### src/rtl/riscv_pkg.sv
// Shared RV32 front-end definitions: fetch FSM states, the canonical NOP and
// the word-alignment helper used for the PC and redirect targets.
package riscv_pkg;

  localparam int unsigned XLEN = 32;

  // addi x0, x0, 0
  localparam logic [XLEN-1:0] NOP_INSTR = 32'h0000_0013;

  typedef enum logic [1:0] {
    IDLE = 2'd0,
    REQ  = 2'd1,
    WAIT = 2'd2,
    HOLD = 2'd3
  } fetch_state_t;

  function automatic logic [XLEN-1:0] word_align(input logic [XLEN-1:0] addr);
    return {addr[XLEN-1:2], 2'b00};
  endfunction

endpackage

### src/rtl/instr_fetch_avm.sv
// Instruction fetch over an Avalon-MM read master: one outstanding read, an
// instruction register with valid/ready hand-off, and PC redirect with stale-read drop.
module instr_fetch_avm #(
  parameter logic [31:0] RESET_PC  = 32'h0000_0000,
  parameter logic [31:0] NOP_INSTR = riscv_pkg::NOP_INSTR
) (
  input  logic        CLK,
  input  logic        RST,
  output logic [31:0] AVM_ADDRESS,
  output logic        AVM_READ,
  input  logic        AVM_WAITREQUEST,
  input  logic [31:0] AVM_READDATA,
  input  logic        AVM_READDATAVALID,
  input  logic        REDIRECT,
  input  logic [31:0] REDIRECT_PC,
  output logic [31:0] INSTR_OUT,
  output logic [31:0] PC_OUT,
  output logic        INSTR_VALID,
  input  logic        INSTR_READY,
  output logic        MISALIGN_ERR
);

  import riscv_pkg::XLEN;
  import riscv_pkg::fetch_state_t;
  import riscv_pkg::IDLE;
  import riscv_pkg::REQ;
  import riscv_pkg::WAIT;
  import riscv_pkg::HOLD;
  import riscv_pkg::word_align;

  fetch_state_t    state;
  logic [XLEN-1:0] pc;
  logic [XLEN-1:0] pc_next;
  logic [XLEN-1:0] target;
  logic            drop;

  assign pc_next  = pc + 32'd4;
  assign target   = word_align(REDIRECT_PC);
  assign AVM_READ = (state == REQ);

  // AVM_ADDRESS is its own register so a redirect during a stalled request
  // can move the PC without changing the address the slave is looking at.
  always_ff @(posedge CLK) begin
    if (RST) begin
      state        <= IDLE;
      pc           <= RESET_PC;
      drop         <= 1'b0;
      AVM_ADDRESS  <= RESET_PC;
      INSTR_OUT    <= NOP_INSTR;
      PC_OUT       <= RESET_PC;
      INSTR_VALID  <= 1'b0;
      MISALIGN_ERR <= 1'b0;
    end else begin
      MISALIGN_ERR <= REDIRECT && (REDIRECT_PC[1:0] != 2'b00);
      if (REDIRECT) begin
        pc <= target;
        case (state)
          IDLE, HOLD: begin
            INSTR_VALID <= 1'b0;
            INSTR_OUT   <= NOP_INSTR;
            AVM_ADDRESS <= target;
            state       <= REQ;
          end
          REQ: begin
            drop <= 1'b1;
            if (!AVM_WAITREQUEST) state <= WAIT;
          end
          WAIT: begin
            if (AVM_READDATAVALID) begin
              drop        <= 1'b0;
              AVM_ADDRESS <= target;
              state       <= REQ;
            end else begin
              drop <= 1'b1;
            end
          end
          default: state <= IDLE;
        endcase
      end else begin
        case (state)
          IDLE: begin
            AVM_ADDRESS <= pc;
            state       <= REQ;
          end
          REQ: begin
            if (!AVM_WAITREQUEST) state <= WAIT;
          end
          WAIT: begin
            if (AVM_READDATAVALID) begin
              if (drop) begin
                drop        <= 1'b0;
                AVM_ADDRESS <= pc;
                state       <= REQ;
              end else begin
                INSTR_OUT   <= AVM_READDATA;
                PC_OUT      <= pc;
                INSTR_VALID <= 1'b1;
                state       <= HOLD;
              end
            end
          end
          HOLD: begin
            if (INSTR_READY) begin
              pc          <= pc_next;
              AVM_ADDRESS <= pc_next;
              INSTR_VALID <= 1'b0;
              INSTR_OUT   <= NOP_INSTR;
              state       <= REQ;
            end
          end
          default: state <= IDLE;
        endcase
      end
    end
  end

endmodule

### config.mk
export PLATFORM = asap7
export DESIGN_NAME = instr_fetch_avm
export DESIGN_NICKNAME = d
export VERILOG_FILES = /design/src/rtl/riscv_pkg.sv /design/src/rtl/instr_fetch_avm.sv
export SDC_FILE = /design/constraint.sdc
export NUM_CORES = 1
export LEC_CHECK = 0
export BUFFER_PORTS_ARGS = -buffer_cell BUFx2_ASAP7_75t_R
export CORE_MARGIN = 1
export CORE_UTILIZATION = 58
export CORNER = TC
export CTS_BUF_LIST = BUFx8_ASAP7_75t_R BUFx16f_ASAP7_75t_R
export DETAILED_ROUTE_END_ITERATION = 8
export PLACE_DENSITY = 0.95
export SLEW_MARGIN = 20
export SYNTH_ARGS = -nofsm -noshare
export SYNTH_HDL_FRONTEND = slang
export SYNTH_SLANG_ARGS = --single-unit
### constraint.sdc
# times in ps, capacitances in fF
create_clock -name CLK -period 690 [get_ports CLK]
set_clock_uncertainty 15 [all_clocks]
set_input_delay 69 -clock CLK [delete_from_list [all_inputs] [get_ports CLK]]
set_output_delay 69 -clock CLK [all_outputs]
set_load 1 [all_outputs]
After elaboration in Yosys (flattened, before gate mapping)
Index checks and enable logic that the tools add are counted.
{ "word_totals": {"reg_bits": 133, "in_bits": 70, "word_cells": 76} }
{ "op_classes": {"add_sub_neg": 1, "n_eq_ne": 10, "mux": 35, "n_bitwise": 2, "n_reduce_logical": 19} }
{ "op_table": {"columns": ["operator", "n"], "rows": [
  ["2-to-1 mux 32 bit", 13],
  ["one-hot mux 32 bit (2 select lines)", 2],
  ["one-hot mux 32 bit (3 select lines)", 1],
  ["adder 32 x 3 -> 32 bit, second input constant", 1],
  ["2-to-1 mux 2 bit", 6],
  ["inequality test 3 bit, second input constant", 4],
  ["nonzero test 2 bit", 6],
  ["AND reduction 5 bit", 2],
  ["2-to-1 mux 1 bit", 9],
  ["one-hot mux 2 bit (4 select lines)", 1],
  ["one-hot mux 2 bit (3 select lines)", 1],
  ["AND reduction 2 bit", 3],
  ["equality test 2 bit, second input constant", 2],
  ["one-hot mux 1 bit (2 select lines)", 2],
  ["AND reduction 4 bit", 1],
  ["nonzero test 4 bit", 1],
  ["OR reduction 2 bit", 2],
  ["inequality test 3 x 1 -> 1 bit, second input constant", 1],
  ["AND reduction 3 bit", 1],
  ["nonzero test 3 bit", 1],
  ["equality test 2 x 1 -> 1 bit, second input constant", 1],
  ["logical NOT 2 bit", 1],
  ["inequality test 2 x 1 -> 1 bit, second input constant", 1],
  ["inequality test 2 bit, second input constant", 1],
  ["other kinds (2)", 3]
]} }

Longest topological paths before layout
Gate-level depths: netlist (run 1).
{ "depth": {"word_depth": 4, "ltp_mapped": 8, "depth_no_buf": 5} }

Worst setup path before layout (run 1)
Ideal clock, no wire load.
{ "synth_timing": {"path_kind": "register to register", "from": "register pc[6]", "to": "register AVM_ADDRESS[27]", "setup_time_ps": 20.4, "arrival_time_ps": 285.4, "required_ps": 654.6, "setup_slack_ps": 369.2, "stages_incl_launch_ff": 8, "path_buffers": 2, "synth_period_minus_slack_ps": 320.8, "cell_sequence": "DFFHQNx1 BUFx6f OR5x1 BUFx6f OR3x2 OR5x1 AO21x1 AOI221x1"} }
{ "synth_via": {"elab_chain_len": 4} }
{ "synth_lines": {"columns": ["item", "line", "rtl"], "rows": [
  ["from (decl)", "instr_fetch_avm.sv:32", "logic [XLEN-1:0] pc;"],
  ["from (signal assigned)", "instr_fetch_avm.sv:56", "pc <= target;"],
  ["from (signal assigned)", "instr_fetch_avm.sv:104", "pc <= pc_next;"],
  ["adder 32 x 3 -> 32 bit", "instr_fetch_avm.sv:37", "assign pc_next = pc + 32'd4;"],
  ["2-to-1 mux 32 bit", "instr_fetch_avm.sv:103", "if (INSTR_READY) begin"],
  ["one-hot mux 32 bit (3 select lines)", "instr_fetch_avm.sv:80", "case (state)"],
  ["2-to-1 mux 32 bit", "instr_fetch_avm.sv:55", "if (REDIRECT) begin"],
  ["to (signal assigned)", "instr_fetch_avm.sv:61", "AVM_ADDRESS <= target;"],
  ["to (signal assigned)", "instr_fetch_avm.sv:82", "AVM_ADDRESS <= pc;"],
  ["to (signal assigned)", "instr_fetch_avm.sv:105", "AVM_ADDRESS <= pc_next;"],
  ["to (decl)", "instr_fetch_avm.sv:9", "output logic [31:0] AVM_ADDRESS,"]
]} }
Every way passes these cells. The select of a mux whose other input is x is not followed.
A chain may end at the register's enable or synchronous reset.

Worst setup path in the final report (run 1)
{ "layout_timing": {"from": "register pc[7]", "to": "register AVM_ADDRESS[30]"} }
Same word-level chain as after synthesis.

==> summary.txt, run 1 <==
Setup path
  – FF-to-FF path depth: 5
  – Worst R2R Start: pc[7]
  – Startpoint types: register
  – Crit Path Max Fanout: 12
  – Worst Path Required: 745 ps
  – CP startpoint: pc[7]
  – Worst path cell trace: OR4x1 > OR3x1 > NOR2x1 > XNOR2x2 > AO32x1
  – WP buf/inv: 0
  – Critical Path Stages: 5
  – Cell class contributing the biggest share of worst-path delay: simple AND/OR/NAND/NOR gates
  – Kind of critical path: register to register
  – Data arrival time of the critical path: 443 ps
  – Setup crit end kind: register
  – Critical Path Slowest Stage Cell: DFFHQNx1
  – CP peak stage delay: 90 ps

Route
  – 1st-iter DRT viols: 237
  – Post-DR wirelength/cell: 2.26 µm
  – Vias per cell: 7.57
  – WL final: 2360 µm
  – Max Used Layer: M5
  – DRC violations left: 0
  – First-pass DRT Iterations: 4
  – Antenna-violating nets left: 0
  – Routed M3 length: 1090 µm
  – Wire length on M2: 846 µm
  – M4 Routed Length: 316 µm
  – DR vias: 7,916

Place
  – DP Cell Count: 1,014
  – Post-DP Area: 113 µm²
  – Number of buffers added on ports: 164
  – Hpwl dp: 1650 µm
  – GPL Wtd Cong: 0.614

GRT
  – First-pass GRT wire length: 3620 µm
  – Vias in the first global route: 7,211
  – Grt ovf: 0
  – Largest net degree at the start of global routing: 61
  – Total GRT Usage: 12.0%

Worst hold path
  – Hold path cells: 3
  – Min-delay src: REDIRECT_PC[2]
  – Worst hold path class: primary input to register

Clocking
  – Post-CTS sizing: 0
  – Clock Sinks: 127
  – Worst-skew pair later-pin latency: 80 ps
  – CTS tree: built
  – Clk buf depth: 2
  – CTS Root Cell: BUFx8
  – TritonCTS Buffers: 17
  – Cts hold-fix bufs: 0
  – Post-CTS setup buffer count: 0
  – Clock transition at path regs: 12 ps
  – CTS H-Tree Depth: 4

Logic synthesis
  – Syn Area/Cell: 0.126 µm²
  – Synth top area cells: DFFHQNx1 36%, OA21x2 8.0%, NAND2x1 7.2%
  – Cell Area, Synth: 104 µm²
  – Synth Register Bits: 127
  – Cell variety after synth: 35
  – Leading area contributor after synthesis: DFFHQNx1
  – YS warnings: 1
  – Register area share after synthesis: 35.7%
  – Post-synth top area share: 35.7%
  – Syn Inst Count: 823

Cells and area
  – Diode count: 0
  – Fillers: 838
  – # nets final: 1,008
  – Area Growth Syn to Fin: 15.4%
  – Share of layout cells above drive strength 1: 41.8%
  – Final Core Density: 67.9%
  – Post-layout instance area: 120 µm²
  – Most frequent cells in the layout: 166 x BUFx2, 127 x DFFHQNx1, 120 x INVx1
  – Commonest non-fill, non-tap cell in the layout: BUFx2
  – Final std cells w/o fill: 1,046

STA
  – Tmin final: 388 ps
  – Final hold vios: 0
  – Least-Margin Pin Slew: 242 ps
  – Fmax: 2.58 GHz
  – Slew headroom: 24.3%
  – Unrepaired setup endpoints after global routing: false
  – TNS Setup: 0 ps
  – Period utilization: 56.2%
  – Final Setup Violations: 0
  – Final Slew Violations: 0

Power
  – Leak pwr: 109 nW
  – PD cells: 5280 mW/mm²
  – Final total power: 0.000633 W
  – Worst VDD drop: 1950 µV

Floorplan
  – Std cell rows: 49
  – Core footprint: 176 µm²
  – Die width: 15.4 µm
  – Die height: 15.4 µm
  – I/O Pins: 169
  – Die ar.: 236 µm²
  – Initial Util: 58.8%

Outcome
  – Status: completed

Flow run
  – Max cap viols: 0
==> layer usage <==
metal | GRT usage (%) | vias up
M4 | 4.45 | 116
M2 | 27.7 | 4029
M3 | 22.5 | 742
M6 | 0 | 0
M7 | 0 | -
M1 | - | 3029
M5 | 4.22 | 0
==> cells in the mapped netlist <==
cell / number
DFFHQNx1: 127
INVx1: 119
NAND2x1: 85
OA21x2: 81
BUFx2: 62
OA211x2: 60
NOR2x1: 51
OR3x1: 27
OR4x1: 21
XNOR2x2: 20
AOI211x1: 18
AO221x1: 16
AO21x1: 14
AND2x2: 12
AND3x1: 10
AOI21x1: 10
AOI221x1: 10
BUFx6f: 10
OR2x2: 10
OR5x1: 10
OAI21x1: 9
BUFx3: 5
OA31x2: 5
AO22x1: 4
AO31x2: 4
AO32x1: 4
OAI22x1: 4
AND4x1: 3
NOR3x1: 3
OR4x2: 3
AND5x1: 2
BUFx4: 1
BUFx5: 1
OR3x2: 1
TIELOx1: 1
==> power by group <==
part	internal, W	switching (W)
Combinational	0.0000404	0.0000424
Clock	0.000204	0.0000981
Sequential	0.000235	0.0000129
Total	0.000479	0.000153
==> stage by stage <==
| stage | setup WS (ps) | hold slack [ps] |
|---|---|---|
| 3_3_place_gp | 276 | 43.1 |
| 6_report | 302 | 6.86 |
| 5_1_grt | 293 | 3.85 |
| 2_1_floorplan | 369 | 41.4 |
| 3_5_place_dp | 275 | 43.4 |
| 4_1_cts | 306 | 0.430 |
==> sequential cells by signal, summed over array words and instances (netlist names) <==
signal / flops
MISALIGN_ERR: 1
PC_OUT: 30
AVM_ADDRESS: 30
INSTR_VALID: 1
state: 2
drop: 1
INSTR_OUT: 32
pc: 30
==> worst min-delay path, cell delays in order <==
cell and delay, ps:
BUFx2 16, NAND2x1 13, AOI21x1 12
==> cell families after synthesis <==
kind of cell,count (synthesis),share of synthesized area (%)
buf+inv,198,11.4
xor+xnor,20,3.09
flops,127,35.7
compound gates,239,28.7
simple gates,238,21.0
other cells,1,0.0421
==> area by class of cell <==
class | instances | area (µm²) | share of cell area (%)
Tap cell | 98 | 2.86 | 2.39
Multi-Input combinational cell | 497 | 54.9 | 45.8
Clock inverter | 6 | 0.335 | 0.280
Sequential cell | 127 | 37.0 | 30.9
Timing Repair Buffer | 172 | 12.6 | 10.5
Clock buffer | 23 | 6.65 | 5.55
Tie cell | 4 | 0.175 | 0.146
Inverter | 119 | 5.22 | 4.36
==> worst paths after layout <==
path                     endpoint  slack, ps
hold reg to reg   AVM_ADDRESS[10]         43
hold / removal              pc[2]          7
setup reg to reg  AVM_ADDRESS[30]        302
setup / recovery  AVM_ADDRESS[30]        302
Power figures use the tool's default switching activity.
==> inputs of run 2 (changes only) <==
--- a/config.mk
+++ b/config.mk
@@ -7,11 +7,11 @@
 export LEC_CHECK = 0
 export BUFFER_PORTS_ARGS = -buffer_cell BUFx2_ASAP7_75t_R
 export CORE_MARGIN = 1
-export CORE_UTILIZATION = 58
+export CORE_UTILIZATION = 51
 export CORNER = TC
 export CTS_BUF_LIST = BUFx8_ASAP7_75t_R BUFx16f_ASAP7_75t_R
 export DETAILED_ROUTE_END_ITERATION = 8
-export PLACE_DENSITY = 0.95
+export PLACE_DENSITY = 0.9
 export SLEW_MARGIN = 20
 export SYNTH_ARGS = -nofsm -noshare
 export SYNTH_HDL_FRONTEND = slang
==> constraint.sdc (replaced) <==
# times in ps, capacitances in fF
create_clock -name CLK -period 335 [get_ports CLK]
set_clock_uncertainty 15 [all_clocks]
set_input_delay 33.5 -clock CLK [delete_from_list [all_inputs] [get_ports CLK]]
set_output_delay 33.5 -clock CLK [all_outputs]
set_load 1 [all_outputs]
==> run 2 against run 1 <==
Against the previous run:
- final cell count grew 15%
- design area increased by 10%
- worst hold slack worse by 6.6 ps
- fmax is 18% higher
- sequential share of layout area decreased by 2.8 points
- largest cell class unchanged
- global-route usage decreased by 0.10 points
- critical path type unchanged
==> summary.txt, run 2 (synthesis results as in run 1) <==
STA
  – Fmax: 3.03 GHz
  – Final Setup Violations: 0
  – Least-Margin Pin Slew: 210 ps
  – Slew headroom: 34.3%
  – Final hold vios: 0
  – Period utilization: 98.5%
  – TNS Setup: 0 ps
  – Final Slew Violations: 0
  – Tmin final: 330 ps
  – Unrepaired setup endpoints after global routing: false

Route
  – Antenna-violating nets left: 0
  – DR vias: 8,707
  – Vias per cell: 7.21
  – DRC violations left: 0
  – 1st-iter DRT viols: 222
  – First-pass DRT Iterations: 4
  – WL final: 2630 µm
  – Post-DR wirelength/cell: 2.18 µm

Setup path
  – Cell class contributing the biggest share of worst-path delay: simple AND/OR/NAND/NOR gates
  – R2R setup slack: 5 ps
  – WP buf/inv: 1
  – Data arrival time of the critical path: 370 ps
  – Worst R2R Start: pc[11]
  – RR Endpoint: pc[24]
  – Critical Path Slowest Stage Cell: DFFHQNx1
  – Setup crit end kind: register
  – Crit Path Max Fanout: 10
  – Startpoint types: register
  – Critical Path Stages: 6
  – Worst path cell trace: OR5x1 > OR3x2 > BUFx3 > OA21x2 > OR3x1 > AOI21x1
  – Worst Path Required: 375 ps
  – Kind of critical path: register to register
  – CP peak stage delay: 66 ps
  – FF-to-FF path depth: 6

Floorplan
  – Die width: 16.3 µm
  – Initial Util: 52.1%
  – Core footprint: 199 µm²
  – Std cell rows: 52
  – Die height: 16.3 µm
  – Die ar.: 265 µm²
  – I/O Pins: 169

Worst hold path
  – Min-delay src: REDIRECT
  – Worst hold path class: primary input to register
  – WHS Endpoint: drop
  – Hold path cells: 4

GRT
  – Grt ovf: 0
  – Total GRT Usage: 11.9%
  – Largest net degree at the start of global routing: 70
  – Vias in the first global route: 8,009
  – First-pass GRT wire length: 4070 µm

Cells and area
  – Commonest non-fill, non-tap cell in the layout: BUFx2
  – Diode count: 0
  – Max reg flops: 32
  – Top reg by flops: INSTR_OUT
  – Area Growth Syn to Fin: 26.9%
  – Most frequent cells in the layout: 283 x BUFx2, 126 x DFFHQNx1, 119 x INVx1
  – # nets final: 1,162
  – Share of layout cells above drive strength 1: 50.2%
  – Fillers: 889
  – Post-layout instance area: 132 µm²

Flow run
  – Max cap viols: 0

Power
  – PD cells: 9970 mW/mm²
  – Worst VDD drop: 4890 µV
  – Leak pwr: 123 nW

Outcome
  – Status: completed

Clocking
  – CTS Root Cell: BUFx8
  – Clock transition at path regs: 12 ps
  – TritonCTS Buffers: 17
  – Clk buf depth: 2
  – Worst-skew pair later-pin latency: 80 ps
  – CTS H-Tree Depth: 4
  – CTS tree: built
  – Clock Sinks: 127

Place
  – GPL Wtd Cong: 0.625
  – Number of buffers added on ports: 164
  – Hpwl dp: 1700 µm
  – Post-DP Area: 116 µm²
==> run 2: cell types whose count changed in the layout (fill, tap and decap cells not counted), sizes merged <==
cell	delta
BUF	+151
INV	+5
==> run 2: layer usage <==
layer / wire length (µm) / track usage [%] / vias up
M7: 0 / 0 / -
M6: 1 / 0 / 2
M5: 92 / 3.45 / 5
M4: 351 / 3.81 / 114
M3: 1270 / 23.9 / 772
M2: 911 / 26.8 / 4475
M1: - / - / 3339
==> run 2: worst max-delay path by stage <==
stage / end / from / slack [ps]
after CTS: AVM_ADDRESS[30] / pc[11] / 8
after detailed placement: AVM_ADDRESS[30] / pc[11] / 15
after global routing: AVM_ADDRESS[30] / pc[11] / 1
after global placement: AVM_ADDRESS[30] / pc[11] / 21
final: pc[24] / pc[11] / 5
after floorplan: AVM_ADDRESS[27] / pc[6] / 14
==> run 2: per-stage QoR <==
stage | total power, W | setup WS, ps | util, % | std cells | hold slack, ps
global route | 0.00134 | 1.06 | 66.1 | 1208 | 0.736
detailed placement | 0.000701 | 15.0 | 58.3 | 1056 | 43.0
global placement | 0.000699 | 21.4 | 58.3 | 1056 | 43.6
finish | 0.00131 | 5.03 | 66.1 | 1208 | 0.278
CTS | 0.00131 | 8.47 | 66.0 | 1207 | 0.913
floorplan | 0.000651 | 14.2 | - | 826 | 25.4
==> run 2: layout make-up <==
type	count	area (µm²)	share of cell area (%)
tie	4	0.175	0.133
sequential	127	37.0	28.1
clock buffer	20	5.83	4.43
tap	104	3.03	2.30
timing repair buffer	326	24.7	18.8
inverter	119	5.22	3.96
multi-input combinational	497	54.9	41.7
clock inverter	11	0.802	0.609
==> run 2: where the power goes <==
group	switching, W	internal, W
sequential	0.0000181	0.000484
clock	0.000218	0.000378
combinational	0.000105	0.000109
total	0.000341	0.000971
==> run 2: repair_timing <==
action                     4_1_cts  5_1_grt
setup buffers                    0        1
hold buffers                   120        0
setup endpoints to repair        0        8
resized for setup                0        1
hold endpoints to repair        91        0
==> run 2: worst reg2reg max path, stage delays in order (launching register included) <==
cell      delay (ps)
DFFHQNx1          66
OR5x1             60
OR3x2             54
BUFx3             38
OA21x2            30
OR3x1             33
AOI21x1           12
==> inputs of run 3 (changes only) <==
==> constraint.sdc (replaced) <==
# times in ps, capacitances in fF
create_clock -name CLK -period 265 [get_ports CLK]
set_clock_uncertainty 15 [all_clocks]
set_input_delay 26.5 -clock CLK [delete_from_list [all_inputs] [get_ports CLK]]
set_output_delay 26.5 -clock CLK [all_outputs]
set_load 1 [all_outputs]
==> run 3 against run 2 <==
Against the previous run:
- the run now ends with setup timing unresolved
- combinational power rose by 61%
- final cell count rose by 12%
- sequential share of layout area is 3.5 points lower
- clock-buffer cell count stayed put
- first-iteration DRC count is 59% higher
- setup slack worse by 67 ps
- die area stayed put
- wire length rose by 34%
- total power is 36% higher
- largest cell class unchanged
==> summary.txt, run 3 (synthesis results as in run 1) <==
Outcome
  – Status: complete, but fails checks
  – Failing checks: setup timing

Floorplan
  – I/O Pins: 169
  – Initial Util: 52.1%
  – Die height: 16.3 µm
  – Core footprint: 199 µm²
  – Die width: 16.3 µm
  – Die ar.: 265 µm²
  – Std cell rows: 52

Worst hold path
  – Hold path cells: 5
  – Worst hold path class: primary input to register

Place
  – Post-DP Area: 124 µm²
  – Hpwl dp: 1850 µm
  – GPL Wtd Cong: 0.633
  – Number of buffers added on ports: 164
  – DP Cell Count: 1,133

Power
  – P_sw: 0.000480 W
  – Gate power share: 19.3%
  – Final total power: 0.00179 W
  – PD cells: 11,900 mW/mm²
  – Part of the power in registers: 35.3%
  – Internal cell power: 0.00131 W
  – Clock share of power: 45.4%
  – Leak pwr: 159 nW
  – Worst VDD drop: 6620 µV
  – Net Sw Frac: 26.8%

GRT
  – Largest net degree at the start of global routing: 70
  – Grt ovf: 0
  – First-pass GRT wire length: 4970 µm
  – Total GRT Usage: 14.8%
  – Vias in the first global route: 9,333

Clocking
  – Clk buf depth: 2
  – TritonCTS Buffers: 17
  – CTS Root Cell: BUFx8
  – CTS H-Tree Depth: 4
  – Clock Sinks: 127
  – CTS tree: built
  – Worst-skew pair later-pin latency: 80 ps
  – Clock transition at path regs: 13 ps

Setup path
  – Data arrival time of the critical path: 365 ps
  – Worst Path Required: 304 ps
  – Kind of critical path: register to register
  – Startpoint types: register
  – Crit Path Max Fanout: 6
  – FF-to-FF path depth: 5
  – Setup crit end kind: register

Route
  – Wire length on M2: 1060 µm
  – DR vias: 10,393
  – First-pass DRT Iterations: 6
  – M4 Routed Length: 519 µm
  – Routed M3 length: 1730 µm
  – 1st-iter DRT viols: 354
  – Max Used Layer: M7
  – Vias per cell: 7.66
  – Antenna-violating nets left: 0
  – Post-DR wirelength/cell: 2.60 µm
  – WL final: 3520 µm
  – DRC violations left: 0

STA
  – Final setup margin: -61.7 ps
  – Final hold vios: 0
  – Slew headroom: 19.1%
  – Unrepaired setup endpoints after global routing: true
  – Final Setup Violations: 116
  – Final Slew Violations: 0
  – Hold WS: 0.285 ps
  – Fmax: 3.06 GHz
  – Least-Margin Pin Slew: 259 ps
  – Period utilization: 123%
  – Tmin final: 327 ps

Cells and area
  – Sequential Area: 37.0 µm²
  – Most frequent cells in the layout: 301 x BUFx2, 127 x DFFHQNx1, 123 x BUFx3
  – Final std cells w/o fill: 1,356
  – Top reg by flops: INSTR_OUT
  – Area Growth Syn to Fin: 45.1%
  – Diode count: 0
  – Fillers: 705
  – Commonest non-fill, non-tap cell in the layout: BUFx2
  – Share of layout cells above drive strength 1: 59.3%
  – Final Core Density: 75.5%
  – Max reg flops: 32
  – # nets final: 1,310
  – Post-layout instance area: 151 µm²
  – Multi-input logic area: 58.0 µm²

Flow run
  – Max cap viols: 0
-- run 3: cell types whose count changed in the layout (fill, tap and decap cells not counted), moves of 4 or more --
cell,change
BUFx6f,+30
NOR2x2,+4
NAND2x1,-27
BUFx2,+18
BUFx3,+86
BUFx12f,+6
NOR2x1,-4
NAND2x2,+27
-- run 3: routing by layer --
layer / track usage, % / vias to the layer above
M7: 0 / -
M6: 0 / 2
M5: 4.90 / 6
M4: 4.32 / 245
M3: 31.3 / 1151
M2: 31.0 / 5348
M1: - / 3641
-- run 3: path summary, 6_finish.rpt --
| path | start | to | slack [ps] |
|---|---|---|---|
| max | pc[12] | AVM_ADDRESS[27] | -62 |
| min | REDIRECT_PC[16] | AVM_ADDRESS[16] | 0.3 |
| max reg2reg | pc[12] | AVM_ADDRESS[27] | -62 |
| min reg2reg | AVM_ADDRESS[14] | AVM_ADDRESS[14] | 43 |
-- run 3: per-stage QoR --
| stage | setup slack, ps | TNS, ps |
|---|---|---|
| 5_1_grt | -63.1 | -3353 |
| 2_1_floorplan | -53.3 | -1640 |
| 6_report | -61.7 | -2792 |
| 4_1_cts | -37.8 | -1608 |
| 3_3_place_gp | -30.2 | -1158 |
| 3_5_place_dp | -35.3 | -1483 |
-- run 3: power groups by stage --
stage | registers [W] | clock network, W | logic [W]
floorplan | 0.000643 | 0 | 0.000182
global placement | 0.000645 | 0 | 0.000263
detailed placement | 0.000646 | 0 | 0.000265
CTS | 0.000631 | 0.000807 | 0.000323
global route | 0.000633 | 0.000831 | 0.000355
finish | 0.000633 | 0.000813 | 0.000346
-- run 3: layout make-up --
class	instances	share of cell area (%)
timing repair buffer	469	26.5
tap	104	2.01
tie	4	0.116
inverter	119	3.47
clock inverter	11	0.590
multi-input combinational	502	38.5
sequential	127	24.6
clock buffer	20	4.16
-- run 3: repair_timing --
item | 4_1_cts | 5_1_grt
pin swaps | 49 | 48
setup endpoints to repair | 110 | 125
setup buffers | 28 | 15
cloned | 13 | 4
endpoints found under the hold margin | 96 | 2
hold buffers | 135 | 2
resized for setup | 87 | 24
-- run 3: critical path: stages, from the launching register on --
cell and delay, ps:
DFFHQNx1 66, OR5x1 55, OR3x2 53, OR5x1 61, AO21x1 31, AOI221x1 16
